==> src/rtl/layer_addr_seq_pkg.sv <==
// Shared types and constants for the layer address sequencer.
package layer_seq_pkg;

    // Sequencer control states.
    typedef enum logic [2:0] {
        ST_IDLE   = 3'd0,
        ST_STREAM = 3'd1,
        ST_DRAIN  = 3'd2,
        ST_FIRE   = 3'd3,
        ST_WAIT   = 3'd4,
        ST_FINISH = 3'd5
    } seq_state_t;

    // Width of the neurons-per-run configuration field.
    localparam int CFG_OUT_W  = 9;
    // Width of the group index output.
    localparam int GROUP_W    = 8;
    // Tag bundle carried alongside SRAM reads: {valid, first, last}.
    localparam int TAG_W      = 3;

    // Default geometry of the layer.
    localparam int DEF_N_IN   = 784;
    localparam int DEF_N_OUT  = 200;
    localparam int DEF_LANES  = 10;
    localparam int DEF_RD_LAT = 1;
    localparam int DEF_W_AW   = 18;
    localparam int DEF_X_AW   = 10;

    // Integer ceiling division, used for the group count.
    function automatic int ceil_div(input int num, input int den);
        return (num + den - 1) / den;
    endfunction

endpackage

==> src/rtl/layer_addr_seq_if.sv <==
// Control, address and tag bundle between the sequencer and its host.
interface layer_addr_seq_if
    import layer_seq_pkg::*;
#(
    parameter int LANES = DEF_LANES,
    parameter int W_AW  = DEF_W_AW,
    parameter int X_AW  = DEF_X_AW
) ();

    logic                 start;
    logic [X_AW:0]        cfg_n_in;
    logic [CFG_OUT_W-1:0] cfg_n_out;
    logic                 hold;
    logic                 acc_ack;
    logic [W_AW-1:0]      w_addr;
    logic [X_AW-1:0]      x_addr;
    logic                 addr_valid;
    logic                 dat_valid;
    logic                 dat_first;
    logic                 dat_last;
    logic [LANES-1:0]     lane_mask;
    logic [GROUP_W-1:0]   group;
    logic                 mac_start;
    logic                 busy;
    logic                 done;
    logic                 err;

    // Sequencer side: issues addresses and tags.
    modport master (
        input  start, cfg_n_in, cfg_n_out, hold, acc_ack,
        output w_addr, x_addr, addr_valid, dat_valid, dat_first, dat_last,
               lane_mask, group, mac_start, busy, done, err
    );

    // Host side: configures runs and consumes addresses and tags.
    modport slave (
        output start, cfg_n_in, cfg_n_out, hold, acc_ack,
        input  w_addr, x_addr, addr_valid, dat_valid, dat_first, dat_last,
               lane_mask, group, mac_start, busy, done, err
    );

endinterface

==> src/rtl/layer_addr_seq_tag_pipe.sv <==
// Fixed-depth delay line that realigns address tags with SRAM read data.
module tag_pipe #(
    parameter int RD_LAT = 1,
    parameter int TW     = 3
) (
    input  logic          clk,
    input  logic          reset,
    input  logic [TW-1:0] tag_in,
    output logic [TW-1:0] tag_out
);

    logic [TW-1:0] stage_reg [RD_LAT];

    // Shift every cycle; a reset discards whatever is in flight.
    always_ff @(posedge clk or posedge reset) begin
        if (reset) begin
            for (int i = 0; i < RD_LAT; i++) begin
                stage_reg[i] <= '0;
            end
        end else begin
            stage_reg[0] <= tag_in;
            for (int i = 1; i < RD_LAT; i++) begin
                stage_reg[i] <= stage_reg[i-1];
            end
        end
    end

    assign tag_out = stage_reg[RD_LAT-1];

endmodule

==> src/rtl/layer_addr_seq.sv <==
// Address sequencer for one fully-connected layer: walks the weight and
// input SRAMs group by group, tags the returning data, and hands each
// finished group to the MAC/sigmoid stage.
module layer_addr_seq
    import layer_seq_pkg::*;
#(
    parameter int N_IN   = DEF_N_IN,
    parameter int N_OUT  = DEF_N_OUT,
    parameter int LANES  = DEF_LANES,
    parameter int RD_LAT = DEF_RD_LAT,
    parameter int W_AW   = DEF_W_AW,
    parameter int X_AW   = DEF_X_AW
) (
    input  logic             clk,
    input  logic             reset,
    layer_addr_seq_if.master bus
);

    localparam int DRAIN_W = (RD_LAT > 1) ? $clog2(RD_LAT) : 1;
    localparam int NB_W    = 16;
    localparam logic [X_AW:0]        N_IN_L     = (X_AW+1)'(N_IN);
    localparam logic [CFG_OUT_W-1:0] N_OUT_L    = CFG_OUT_W'(N_OUT);
    localparam logic [DRAIN_W-1:0]   DRAIN_LOAD = DRAIN_W'(RD_LAT - 1);

    seq_state_t           state_reg,    state_next;
    logic [X_AW-1:0]      k_reg,        k_next;
    logic [W_AW-1:0]      base_reg,     base_next;
    logic [NB_W-1:0]      nbase_reg,    nbase_next;
    logic [GROUP_W-1:0]   group_reg,    group_next;
    logic [GROUP_W-1:0]   n_groups_reg, n_groups_next;
    logic [X_AW:0]        n_in_reg,     n_in_next;
    logic [CFG_OUT_W-1:0] n_out_reg,    n_out_next;
    logic [DRAIN_W-1:0]   drain_reg,    drain_next;
    logic                 err_reg,      err_next;

    logic                 addr_valid_c;
    logic                 cfg_ok;
    logic [X_AW:0]        last_k;
    logic                 k_is_last;
    logic                 mask_en;
    logic [LANES-1:0]     lane_mask_c;
    logic [TAG_W-1:0]     tag_in;
    logic [TAG_W-1:0]     tag_out;

    // Configuration is accepted only when both sizes fit the built geometry.
    assign cfg_ok = (bus.cfg_n_in  != '0) && (bus.cfg_n_in  <= N_IN_L) &&
                    (bus.cfg_n_out != '0) && (bus.cfg_n_out <= N_OUT_L);

    assign last_k    = n_in_reg - {{X_AW{1'b0}}, 1'b1};
    assign k_is_last = ({1'b0, k_reg} == last_k);

    // State and datapath registers; reset drops straight back to an idle, zeroed sequencer.
    always_ff @(posedge clk or posedge reset) begin
        if (reset) begin
            state_reg    <= ST_IDLE;
            k_reg        <= '0;
            base_reg     <= '0;
            nbase_reg    <= '0;
            group_reg    <= '0;
            n_groups_reg <= '0;
            n_in_reg     <= '0;
            n_out_reg    <= '0;
            drain_reg    <= '0;
            err_reg      <= 1'b0;
        end else begin
            state_reg    <= state_next;
            k_reg        <= k_next;
            base_reg     <= base_next;
            nbase_reg    <= nbase_next;
            group_reg    <= group_next;
            n_groups_reg <= n_groups_next;
            n_in_reg     <= n_in_next;
            n_out_reg    <= n_out_next;
            drain_reg    <= drain_next;
            err_reg      <= err_next;
        end
    end

    // Next-state and counter updates. The weight base advances by one
    // neuron's worth of inputs per group, so no multiplier is needed.
    always_comb begin
        state_next    = state_reg;
        k_next        = k_reg;
        base_next     = base_reg;
        nbase_next    = nbase_reg;
        group_next    = group_reg;
        n_groups_next = n_groups_reg;
        n_in_next     = n_in_reg;
        n_out_next    = n_out_reg;
        drain_next    = drain_reg;
        err_next      = err_reg;
        addr_valid_c  = 1'b0;

        case (state_reg)
            ST_IDLE: begin
                if (bus.start) begin
                    n_in_next     = bus.cfg_n_in;
                    n_out_next    = bus.cfg_n_out;
                    n_groups_next = GROUP_W'(ceil_div(int'(bus.cfg_n_out), LANES));
                    k_next        = '0;
                    base_next     = '0;
                    nbase_next    = '0;
                    group_next    = '0;
                    err_next      = !cfg_ok;
                    state_next    = cfg_ok ? ST_STREAM : ST_FINISH;
                end
            end
            ST_STREAM: begin
                // A held cycle issues nothing and leaves k where it is.
                if (!bus.hold) begin
                    addr_valid_c = 1'b1;
                    if (k_is_last) begin
                        drain_next = DRAIN_LOAD;
                        state_next = ST_DRAIN;
                    end else begin
                        k_next = k_reg + 1'b1;
                    end
                end
            end
            ST_DRAIN: begin
                // Wait out the read latency so the last tag has left the pipe.
                if (drain_reg == '0) begin
                    state_next = ST_FIRE;
                end else begin
                    drain_next = drain_reg - 1'b1;
                end
            end
            ST_FIRE: begin
                state_next = ST_WAIT;
            end
            ST_WAIT: begin
                if (bus.acc_ack) begin
                    if (group_reg == n_groups_reg - 1'b1) begin
                        state_next = ST_FINISH;
                    end else begin
                        group_next = group_reg + 1'b1;
                        base_next  = base_reg + W_AW'(n_in_reg);
                        nbase_next = nbase_reg + NB_W'(LANES);
                        k_next     = '0;
                        state_next = ST_STREAM;
                    end
                end
            end
            ST_FINISH: begin
                state_next = ST_IDLE;
            end
            default: begin
                state_next = ST_IDLE;
            end
        endcase
    end

    // Lanes whose neuron index falls past the configured layer size stay off.
    assign mask_en = (state_reg == ST_STREAM) || (state_reg == ST_DRAIN) ||
                     (state_reg == ST_FIRE)   || (state_reg == ST_WAIT);

    for (genvar gi = 0; gi < LANES; gi++) begin : g_lane
        assign lane_mask_c[gi] = mask_en && ((nbase_reg + NB_W'(gi)) < NB_W'(n_out_reg));
    end

    assign tag_in = {addr_valid_c,
                     addr_valid_c && (k_reg == '0),
                     addr_valid_c && k_is_last};

    tag_pipe #(
        .RD_LAT (RD_LAT),
        .TW     (TAG_W)
    ) u_tag_pipe (
        .clk     (clk),
        .reset   (reset),
        .tag_in  (tag_in),
        .tag_out (tag_out)
    );

    assign bus.w_addr     = base_reg + W_AW'(k_reg);
    assign bus.x_addr     = k_reg;
    assign bus.addr_valid = addr_valid_c;
    assign bus.dat_valid  = tag_out[2];
    assign bus.dat_first  = tag_out[1];
    assign bus.dat_last   = tag_out[0];
    assign bus.lane_mask  = lane_mask_c;
    assign bus.group      = group_reg;
    assign bus.mac_start  = (state_reg == ST_FIRE);
    assign bus.busy       = (state_reg != ST_IDLE);
    assign bus.done       = (state_reg == ST_FINISH);
    assign bus.err        = err_reg;

endmodule
==> src/flat_wrapper.sv <==
// flat-port wrapper written by rule: the top's interface ports become plain ports
module layer_addr_seq_flat import layer_seq_pkg::*;
#(
    parameter int N_IN   = DEF_N_IN,
    parameter int N_OUT  = DEF_N_OUT,
    parameter int LANES  = DEF_LANES,
    parameter int RD_LAT = DEF_RD_LAT,
    parameter int W_AW   = DEF_W_AW,
    parameter int X_AW   = DEF_X_AW
)
  (clk, reset, bus_start, bus_cfg_n_in, bus_cfg_n_out, bus_hold, bus_acc_ack, bus_w_addr, bus_x_addr, bus_addr_valid, bus_dat_valid, bus_dat_first, bus_dat_last, bus_lane_mask, bus_group, bus_mac_start, bus_busy, bus_done, bus_err);
  layer_addr_seq_if #(.LANES(LANES), .W_AW(W_AW), .X_AW(X_AW)) bus_i ();
  input  logic clk;
  input  logic reset;
  input wire logic [$bits(bus_i.start)-1:0] bus_start;
  input wire logic [$bits(bus_i.cfg_n_in)-1:0] bus_cfg_n_in;
  input wire logic [$bits(bus_i.cfg_n_out)-1:0] bus_cfg_n_out;
  input wire logic [$bits(bus_i.hold)-1:0] bus_hold;
  input wire logic [$bits(bus_i.acc_ack)-1:0] bus_acc_ack;
  output wire logic [$bits(bus_i.w_addr)-1:0] bus_w_addr;
  output wire logic [$bits(bus_i.x_addr)-1:0] bus_x_addr;
  output wire logic [$bits(bus_i.addr_valid)-1:0] bus_addr_valid;
  output wire logic [$bits(bus_i.dat_valid)-1:0] bus_dat_valid;
  output wire logic [$bits(bus_i.dat_first)-1:0] bus_dat_first;
  output wire logic [$bits(bus_i.dat_last)-1:0] bus_dat_last;
  output wire logic [$bits(bus_i.lane_mask)-1:0] bus_lane_mask;
  output wire logic [$bits(bus_i.group)-1:0] bus_group;
  output wire logic [$bits(bus_i.mac_start)-1:0] bus_mac_start;
  output wire logic [$bits(bus_i.busy)-1:0] bus_busy;
  output wire logic [$bits(bus_i.done)-1:0] bus_done;
  output wire logic [$bits(bus_i.err)-1:0] bus_err;
  assign bus_i.start = bus_start;
  assign bus_i.cfg_n_in = bus_cfg_n_in;
  assign bus_i.cfg_n_out = bus_cfg_n_out;
  assign bus_i.hold = bus_hold;
  assign bus_i.acc_ack = bus_acc_ack;
  assign bus_w_addr = bus_i.w_addr;
  assign bus_x_addr = bus_i.x_addr;
  assign bus_addr_valid = bus_i.addr_valid;
  assign bus_dat_valid = bus_i.dat_valid;
  assign bus_dat_first = bus_i.dat_first;
  assign bus_dat_last = bus_i.dat_last;
  assign bus_lane_mask = bus_i.lane_mask;
  assign bus_group = bus_i.group;
  assign bus_mac_start = bus_i.mac_start;
  assign bus_busy = bus_i.busy;
  assign bus_done = bus_i.done;
  assign bus_err = bus_i.err;
  layer_addr_seq #(.N_IN(N_IN), .N_OUT(N_OUT), .LANES(LANES), .RD_LAT(RD_LAT), .W_AW(W_AW), .X_AW(X_AW)) u_core (.clk(clk), .reset(reset), .bus(bus_i));
endmodule
==> config.mk <==
export PLATFORM = asap7
export DESIGN_NAME = layer_addr_seq_flat
export DESIGN_NICKNAME = d
export VERILOG_FILES = /design/src/rtl/layer_addr_seq_pkg.sv /design/src/rtl/layer_addr_seq_if.sv /design/src/rtl/layer_addr_seq_tag_pipe.sv /design/src/rtl/layer_addr_seq.sv /design/src/flat_wrapper.sv
export SDC_FILE = /design/constraint.sdc
export NUM_CORES = 1
export LEC_CHECK = 0
export BUFFER_PORTS_ARGS = -buffer_cell BUFx2_ASAP7_75t_R
export CAP_MARGIN = 20
export CORE_ASPECT_RATIO = 0.6
export CORE_MARGIN = 3
export CORE_UTILIZATION = 45
export CORNER = BC
export DETAILED_ROUTE_END_ITERATION = 6
export PLACE_DENSITY = 0.65
export SYNTH_ARGS = -nofsm -noshare
export SYNTH_HDL_FRONTEND = slang
export SYNTH_SLANG_ARGS = --single-unit
export TNS_END_PERCENT = 5
==> constraint.sdc <==
# times in ps, capacitances in fF
create_clock -name clk -period 640 [get_ports clk]
set_clock_uncertainty 10 [all_clocks]
set_input_delay 32 -clock clk [delete_from_list [all_inputs] [get_ports clk]]
set_output_delay 32 -clock clk [all_outputs]
set_load 2 [all_outputs]
==> results.sh, run 1 <==
export IMPL_status="complete, no violations"
export IMPL_h_tree_depth=3
export IMPL_nets=1074
export IMPL_p_seq_share_pct=26.6
export IMPL_avgRoutedWirePerCell_um=2.39
export IMPL_ys_seq_area_share_pct=27.1
export IMPL_synthesis_instances=914
export IMPL_cts_tree="built"
export IMPL_crit_family="adder cells"
export IMPL_cp_slowest_cell="DFFASRHQNx1"
export IMPL_crit_path_cell_trace="NOR2x1, FAx1, INVx1, FAx1, MAJx2, MAJx2, MAJx2, MAJx2, MAJx2, MAJx2, INVx1, FAx1, OR3x1, OR2x2, OR3x1, XOR2x2, BUFx2"
export IMPL_worstHoldPathType="in -> reg"
export IMPL_drt_iter0_drc=253
export IMPL_netlist_top_cells_count="DFFASRHQNx1, INVx1, AO21x1, OA21x2, BUFx2"
export IMPL_start_kind="register"
export IMPL_p_comb_share_pct=65.5
export IMPL_drt_wl_total_mm=2.72
export IMPL_synth_ff_latch_count=84
export IMPL_slew_headroom_pct=36.7
export IMPL_drive_gt1_share_pct=39.2
export IMPL_yosys_cell_count_top_type="DFFASRHQNx1"
export IMPL_dp_hpwl_mm=2.11
export IMPL_clockBufferDepth=2
export IMPL_required_ps=598
export IMPL_cts_setup_buffers=0
export IMPL_start_util_pct=46.5
export IMPL_clock_root_buffer="BUFx4"
export IMPL_grt_max_degree=65
export IMPL_cp_data_arrival_time_ps=487
export IMPL_synthTopCellsByArea="DFFASRHQNx1, XNOR2x2, OA21x2"
export IMPL_rr_worst_depth=18
export IMPL_report_final_setup_viol=0
export IMPL_cp_slowest_stage_delay_ps=70
export IMPL_io_buffers=78
export IMPL_globalplace_congestion=0.589
export IMPL_worstMarginPinSlew_ps=202
export IMPL_critPathMostFrequentCell="MAJx2"
export IMPL_r2r_start="u_core.n_in_reg[0]"
export IMPL_share_clk_of_total_power_pct=7.9
export IMPL_syn_to_final_growth_pct=8.52
export IMPL_endpoint_kind="output port"
export IMPL_num_io_pins=79
export IMPL_internal_power_mw=0.852
export IMPL_max_cap_violations=0
export IMPL_cts_clk_slew_worst_paths_ps=22
export IMPL_synth_flop_cell="DFFASRHQNx1"
export IMPL_fillers=1345
export IMPL_min_to="u_core.n_groups_reg[5]"
export IMPL_largest_reg_flops=18
export IMPL_dr_pass1_iters=4
export IMPL_yosysTopAreaCellShare_pct=27.1
export IMPL_syn_area_um2=118
export IMPL_switching_share_pct=44.8
export IMPL_p_per_area_mw_per_mm2=12100
export IMPL_fmax_mhz=1890
export IMPL_drc=0
export IMPL_peakVddDrop_mv=3.49
export IMPL_yosysWarnings=1
export IMPL_fin_setup_tns_ps=0
export IMPL_yosys_area_top_type="DFFASRHQNx1"
export IMPL_cts_buffers=9
export IMPL_maxSlewViolCount=0
export IMPL_grt_pass1_vias=7669
export IMPL_core_area_um2=253
export IMPL_synth_cell_types=45
export IMPL_holdPathStages=3
export IMPL_leakage_nw=73.9
export IMPL_grt_overflow_total=0
export IMPL_hold_viol_final=0
export IMPL_r2r_end="u_core.base_reg[16]"
export IMPL_antenna_cells=0
export IMPL_gr_usage_all_layers_pct=6.44
export IMPL_rsz0062_at_grt="false"
export IMPL_worstSkewPairLatency_ps=51
export IMPL_cts_sinks=84
export IMPL_fin_cells=1138
export IMPL_dieArea_um2=497
export IMPL_path_buf_inv=3
export IMPL_vias=9063
export IMPL_ant_nets=0
export IMPL_syn_avg_cell_area_um2=0.129
export IMPL_vias_per_cell=7.96
export IMPL_worstHoldStart="bus_cfg_n_out[8]"
export IMPL_worstPathMaxFanout=10
export IMPL_cp_depth=17
export IMPL_fp_dieW_um=26.9
export IMPL_switchingPower_mw=0.693
export IMPL_die_height_um=18.5
export IMPL_rows=45
export IMPL_dp_cells=1094
export IMPL_post_route_period_util_pct=82.6
export IMPL_worst_setup_path_type="reg -> out"
export IMPL_grt_pass1_wl_mm=4.21
export IMPL_synth_async_reset_ratio_pct=100
export IMPL_min_period_ps=529
export IMPL_r2r_slack_ps=173
-- through the flow --
step / hold WS, ps / power [mW] / cell area, µm² / util, % / setup slack [ps]
3_5_place_dp: 33.1 / 1.43 / 124 / 49.1 / 169
3_3_place_gp: 33.1 / 1.42 / 124 / 49.1 / 172
4_1_cts: 0.790 / 1.55 / 128 / 50.5 / 111
2_1_floorplan: 23.5 / 1.29 / 121 / - / 205
6_report: 3.13 / 1.55 / 128 / 50.5 / 111
5_1_grt: 1.48 / 1.61 / 128 / 50.5 / 96.9
-- layout by cell type, fill, tap and decap left out, types with 13 or more instances in the layout --
| master | netlist | routed |
|---|---|---|
| BUFx2 | 59 | 107 |
| DFFASRHQNx1 | 84 | 84 |
| TIEHIx1 | 1 | 84 |
| INVx1 | 77 | 76 |
| AO21x1 | 68 | 68 |
| OA21x2 | 63 | 63 |
| NAND2x1 | 54 | 53 |
| AND3x1 | 52 | 52 |
| XNOR2x2 | 52 | 52 |
| AND2x2 | 39 | 39 |
| OR3x1 | 38 | 38 |
| OAI21x1 | 32 | 32 |
| MAJx2 | 32 | 32 |
| XOR2x2 | 31 | 31 |
| OR2x2 | 30 | 30 |
| NOR2x1 | 22 | 22 |
| AOI21x1 | 22 | 22 |
| AND4x1 | 16 | 16 |
| OA211x2 | 16 | 16 |
| OR4x1 | 13 | 13 |
-- timing repair --
action                    CTS  global route
resized for setup           0             0
hold endpoints to repair   42             0
hold buffers               28             0
-- metal layers --
metal	wire length [µm]	track usage, %	vias to the layer above
M7	0	0	-
M6	0	0	0
M5	61	1.07	0
M4	325	2.30	73
M3	1140	10.9	590
M2	1190	17.2	5040
M1	-	-	3360
-- worst min-delay path, stage by stage --
cell and delay, ps:
BUFx2 16, AND3x1 14, AO21x1 13
-- final cells by class --
cell class,count,area (µm²),area share (%)
clock buffer,11,1.17,0.914
clock inverter,5,0.437,0.343
inverter,77,3.38,2.65
multi-input combinational,680,76.6,60.1
sequential,84,31.8,25.0
tap,90,2.62,2.06
tie,84,3.67,2.88
timing repair buffer,107,7.81,6.13
-- worst max-delay path by stage --
stage	start	end	slack (ps)
4_1_cts	u_core.bus.x_addr[0]	bus_w_addr[15]	111
3_5_place_dp	u_core.bus.x_addr[0]	bus_w_addr[15]	169
2_1_floorplan	u_core.n_in_reg[0]	u_core.base_reg[16]	205
5_1_grt	u_core.bus.x_addr[0]	bus_w_addr[15]	97
3_3_place_gp	u_core.bus.x_addr[0]	bus_w_addr[15]	172
6_report	u_core.bus.x_addr[0]	bus_w_addr[15]	111
-- power by group through the flow --
stage	combinational (mW)	sequential, mW	clock [mW]
2_1_floorplan	0.977	0.310	0
3_3_place_gp	1.01	0.415	0
3_5_place_dp	1.01	0.416	0
4_1_cts	1.02	0.411	0.124
5_1_grt	1.06	0.420	0.131
6_report	1.01	0.411	0.122
-- kinds of logic (layout without fill, tap and decap cells) --
family,after synthesis,count (layout),synth area share (%)
simple gates,297,297,23.7
xor+xnor,84,84,11.5
compound gates,261,261,25.4
other cells,1,84,0.0372
fa+ha+maj,38,38,4.61
flops,84,84,27.1
buf+inv,149,200,7.74
No activity file was read; power rests on OpenSTA's default activity.
==> run 2: changes to the inputs <==
- ABC_AREA: not set -> 1
- clock period: 640 -> 510 ps (I/O delays scaled with it)
==> results.sh, run 2 <==
export IMPL_worst_setup_path_type="reg -> out"
export IMPL_die_height_um=18.6
export IMPL_setup_ws_ps=29.9
export IMPL_start_util_pct=46.9
export IMPL_nets=1207
export IMPL_peakVddDrop_mv=4.94
export IMPL_worstMarginPinSlew_ps=233
export IMPL_drt_iter0_drc=164
export IMPL_dieArea_um2=504
export IMPL_max_cap_violations=0
export IMPL_maxSlewViolCount=0
export IMPL_yosys_cell_count_top_type="INVx1"
export IMPL_clockBufferDepth=2
export IMPL_cts_tree="built"
export IMPL_critPathLaunch="u_core.base_reg[1]"
export IMPL_gr_usage_all_layers_pct=6.74
export IMPL_grt_max_degree=64
export IMPL_status="complete, no violations"
export IMPL_cts_clk_slew_worst_paths_ps=20
export IMPL_grt_pass1_vias=7958
export IMPL_syn_avg_cell_area_um2=0.120
export IMPL_drive_gt1_share_pct=29.7
export IMPL_cp_slowest_cell="DFFASRHQNx1"
export IMPL_dr_pass1_iters=4
export IMPL_rsz0062_at_grt="false"
export IMPL_synth_ff_latch_count=84
export IMPL_rr_worst_depth=21
export IMPL_report_final_setup_viol=0
export IMPL_p_per_area_mw_per_mm2=13700
export IMPL_holdWs_ps=2.64
export IMPL_cts_setup_buffers=0
export IMPL_fillers=1419
export IMPL_clock_root_buffer="BUFx4"
export IMPL_cp_slowest_stage_delay_ps=56
export IMPL_drt_wl_total_mm=2.86
export IMPL_syn_to_final_growth_pct=11.8
export IMPL_cp_data_arrival_time_ps=445
export IMPL_rows=45
export IMPL_start_kind="register"
export IMPL_vias=9212
export IMPL_min_period_ps=480
export IMPL_globalplace_congestion=0.585
export IMPL_cts_resized=0
export IMPL_dp_cells=1219
export IMPL_cts_hold_buffers=35
export IMPL_ys_seq_area_share_pct=26.6
export IMPL_core_area_um2=255
export IMPL_avgRoutedWirePerCell_um=2.25
export IMPL_ant_nets=0
export IMPL_cts_sinks=84
export IMPL_cts_buffers=9
export IMPL_r2r_start="u_core.n_in_reg[2]"
export IMPL_slew_headroom_pct=27.3
export IMPL_seq_area_um2=31.8
export IMPL_yosysWarnings=1
export IMPL_required_ps=475
export IMPL_io_buffers=78
export IMPL_fmax_mhz=2080
export IMPL_synthTopCellsByArea="DFFASRHQNx1, XOR2x2, AO21x1"
export IMPL_synth_async_reset_ratio_pct=100
export IMPL_num_io_pins=79
export IMPL_final_util_pct=52.4
export IMPL_h_tree_depth=3
export IMPL_final_cell_mix="INVx1, BUFx2, AO21x1"
export IMPL_post_route_period_util_pct=94.1
export IMPL_grt_overflow_total=0
export IMPL_vias_per_cell=7.25
export IMPL_fin_setup_tns_ps=0
export IMPL_r2r_slack_ps=45
export IMPL_endpoint_kind="output port"
export IMPL_min_to="u_core.n_in_reg[9]"
export IMPL_fp_dieW_um=27.0
export IMPL_netlist_top_cells_count="INVx1, AO21x1, NOR2x1, DFFASRHQNx1, XOR2x2"
export IMPL_design_area_um2=134
export IMPL_power_mw=1.84
export IMPL_r2r_end="u_core.bus.group[7]"
export IMPL_grt_pass1_wl_mm=4.36
export IMPL_synth_flop_cell="DFFASRHQNx1"
export IMPL_synthesis_instances=994
export IMPL_holdPathStages=4
export IMPL_leakage_nw=77.0
export IMPL_syn_area_um2=120
export IMPL_yosys_area_top_type="DFFASRHQNx1"
export IMPL_drc=0
export IMPL_dp_slack_ps=33.4
export IMPL_antenna_cells=0
export IMPL_worstHoldPathType="in -> reg"
export IMPL_largest_reg_flops=18
export IMPL_mostFrequentLayoutCell="INVx1"
export IMPL_multi_input_area_um2=77.9
export IMPL_dp_hpwl_mm=2.31
export IMPL_worstSkewPairLatency_ps=50
export IMPL_fin_cells=1270
export IMPL_hold_viol_final=0
export IMPL_worstHoldStart="bus_cfg_n_in[9]"
export IMPL_yosysTopAreaCellShare_pct=26.6
export IMPL_crit_path_cell_trace="INVx1, FAx1, INVx1, FAx1, INVx1, AO221x1, OA21x2, AO21x1, OA21x2, AO21x1, OA21x2, FAx1, NOR2x1, AND3x1, NAND2x1, NOR2x1, NAND2x1, XOR2x2, BUFx2"
export IMPL_placed_area_um2=130
export IMPL_synth_cell_types=41
export IMPL_worstPathMaxFanout=4
==> run 2: cells by family (layout without fill, tap and decap cells) <==
logic type	count (synthesis)	in the layout	share of synthesized area, %
XOR/XNOR	91	91	12.2
flip-flops	84	84	26.6
AO/OA/AOI/OAI	272	272	24.9
adder cells (fa/ha/maj)	12	12	1.68
AND/OR/NAND/NOR	336	336	26.3
other	1	84	0.0366
buffers and inverters	198	301	8.23
==> run 2: worst max-delay path: cells and delay by family, from the launching register on <==
family / cells / cell delay [ps]
compound gates: 6 / 96
xor+xnor: 1 / 24
fa+ha+maj: 3 / 72
buf+inv: 4 / 59
flops: 1 / 56
simple gates: 5 / 83
==> run 2: area by class of cell <==
type	instances	area share [%]
well taps	90	1.96
multi-input cells	711	58.3
clock buffers	14	1.08
inverters	166	5.46
tie cells	84	2.75
clock inverters	1	0.0654
repair buffers	120	6.61
flip-flops and latches	84	23.8
==> run 2: worst max path at each step <==
stage	cells after the start	to	slack, ps
floorplan	23	u_core.n_groups_reg[0]	68
global placement	24	u_core.n_groups_reg[0]	41
detailed placement	24	u_core.n_groups_reg[0]	33
CTS	19	bus_w_addr[17]	26
global route	19	bus_w_addr[17]	9
finish	19	bus_w_addr[17]	30
==> run 2: power breakdown <==
part / internal [mW] / switching (mW) / total (mW)
sequential: 0.295 / 0.116 / 0.411
clock: 0.0665 / 0.0858 / 0.152
combinational: 0.601 / 0.674 / 1.27
==> run 2: layer usage <==
layer	part of all wire [%]	vias to the layer above	track usage [%]	wire [µm]
M1	-	3561	-	-
M2	44	5009	17.7	1250
M3	40	578	11.2	1160
M4	12	64	2.58	355
M5	3.2	0	1.56	90
M6	0	0	0	0
M7	0	-	0	0
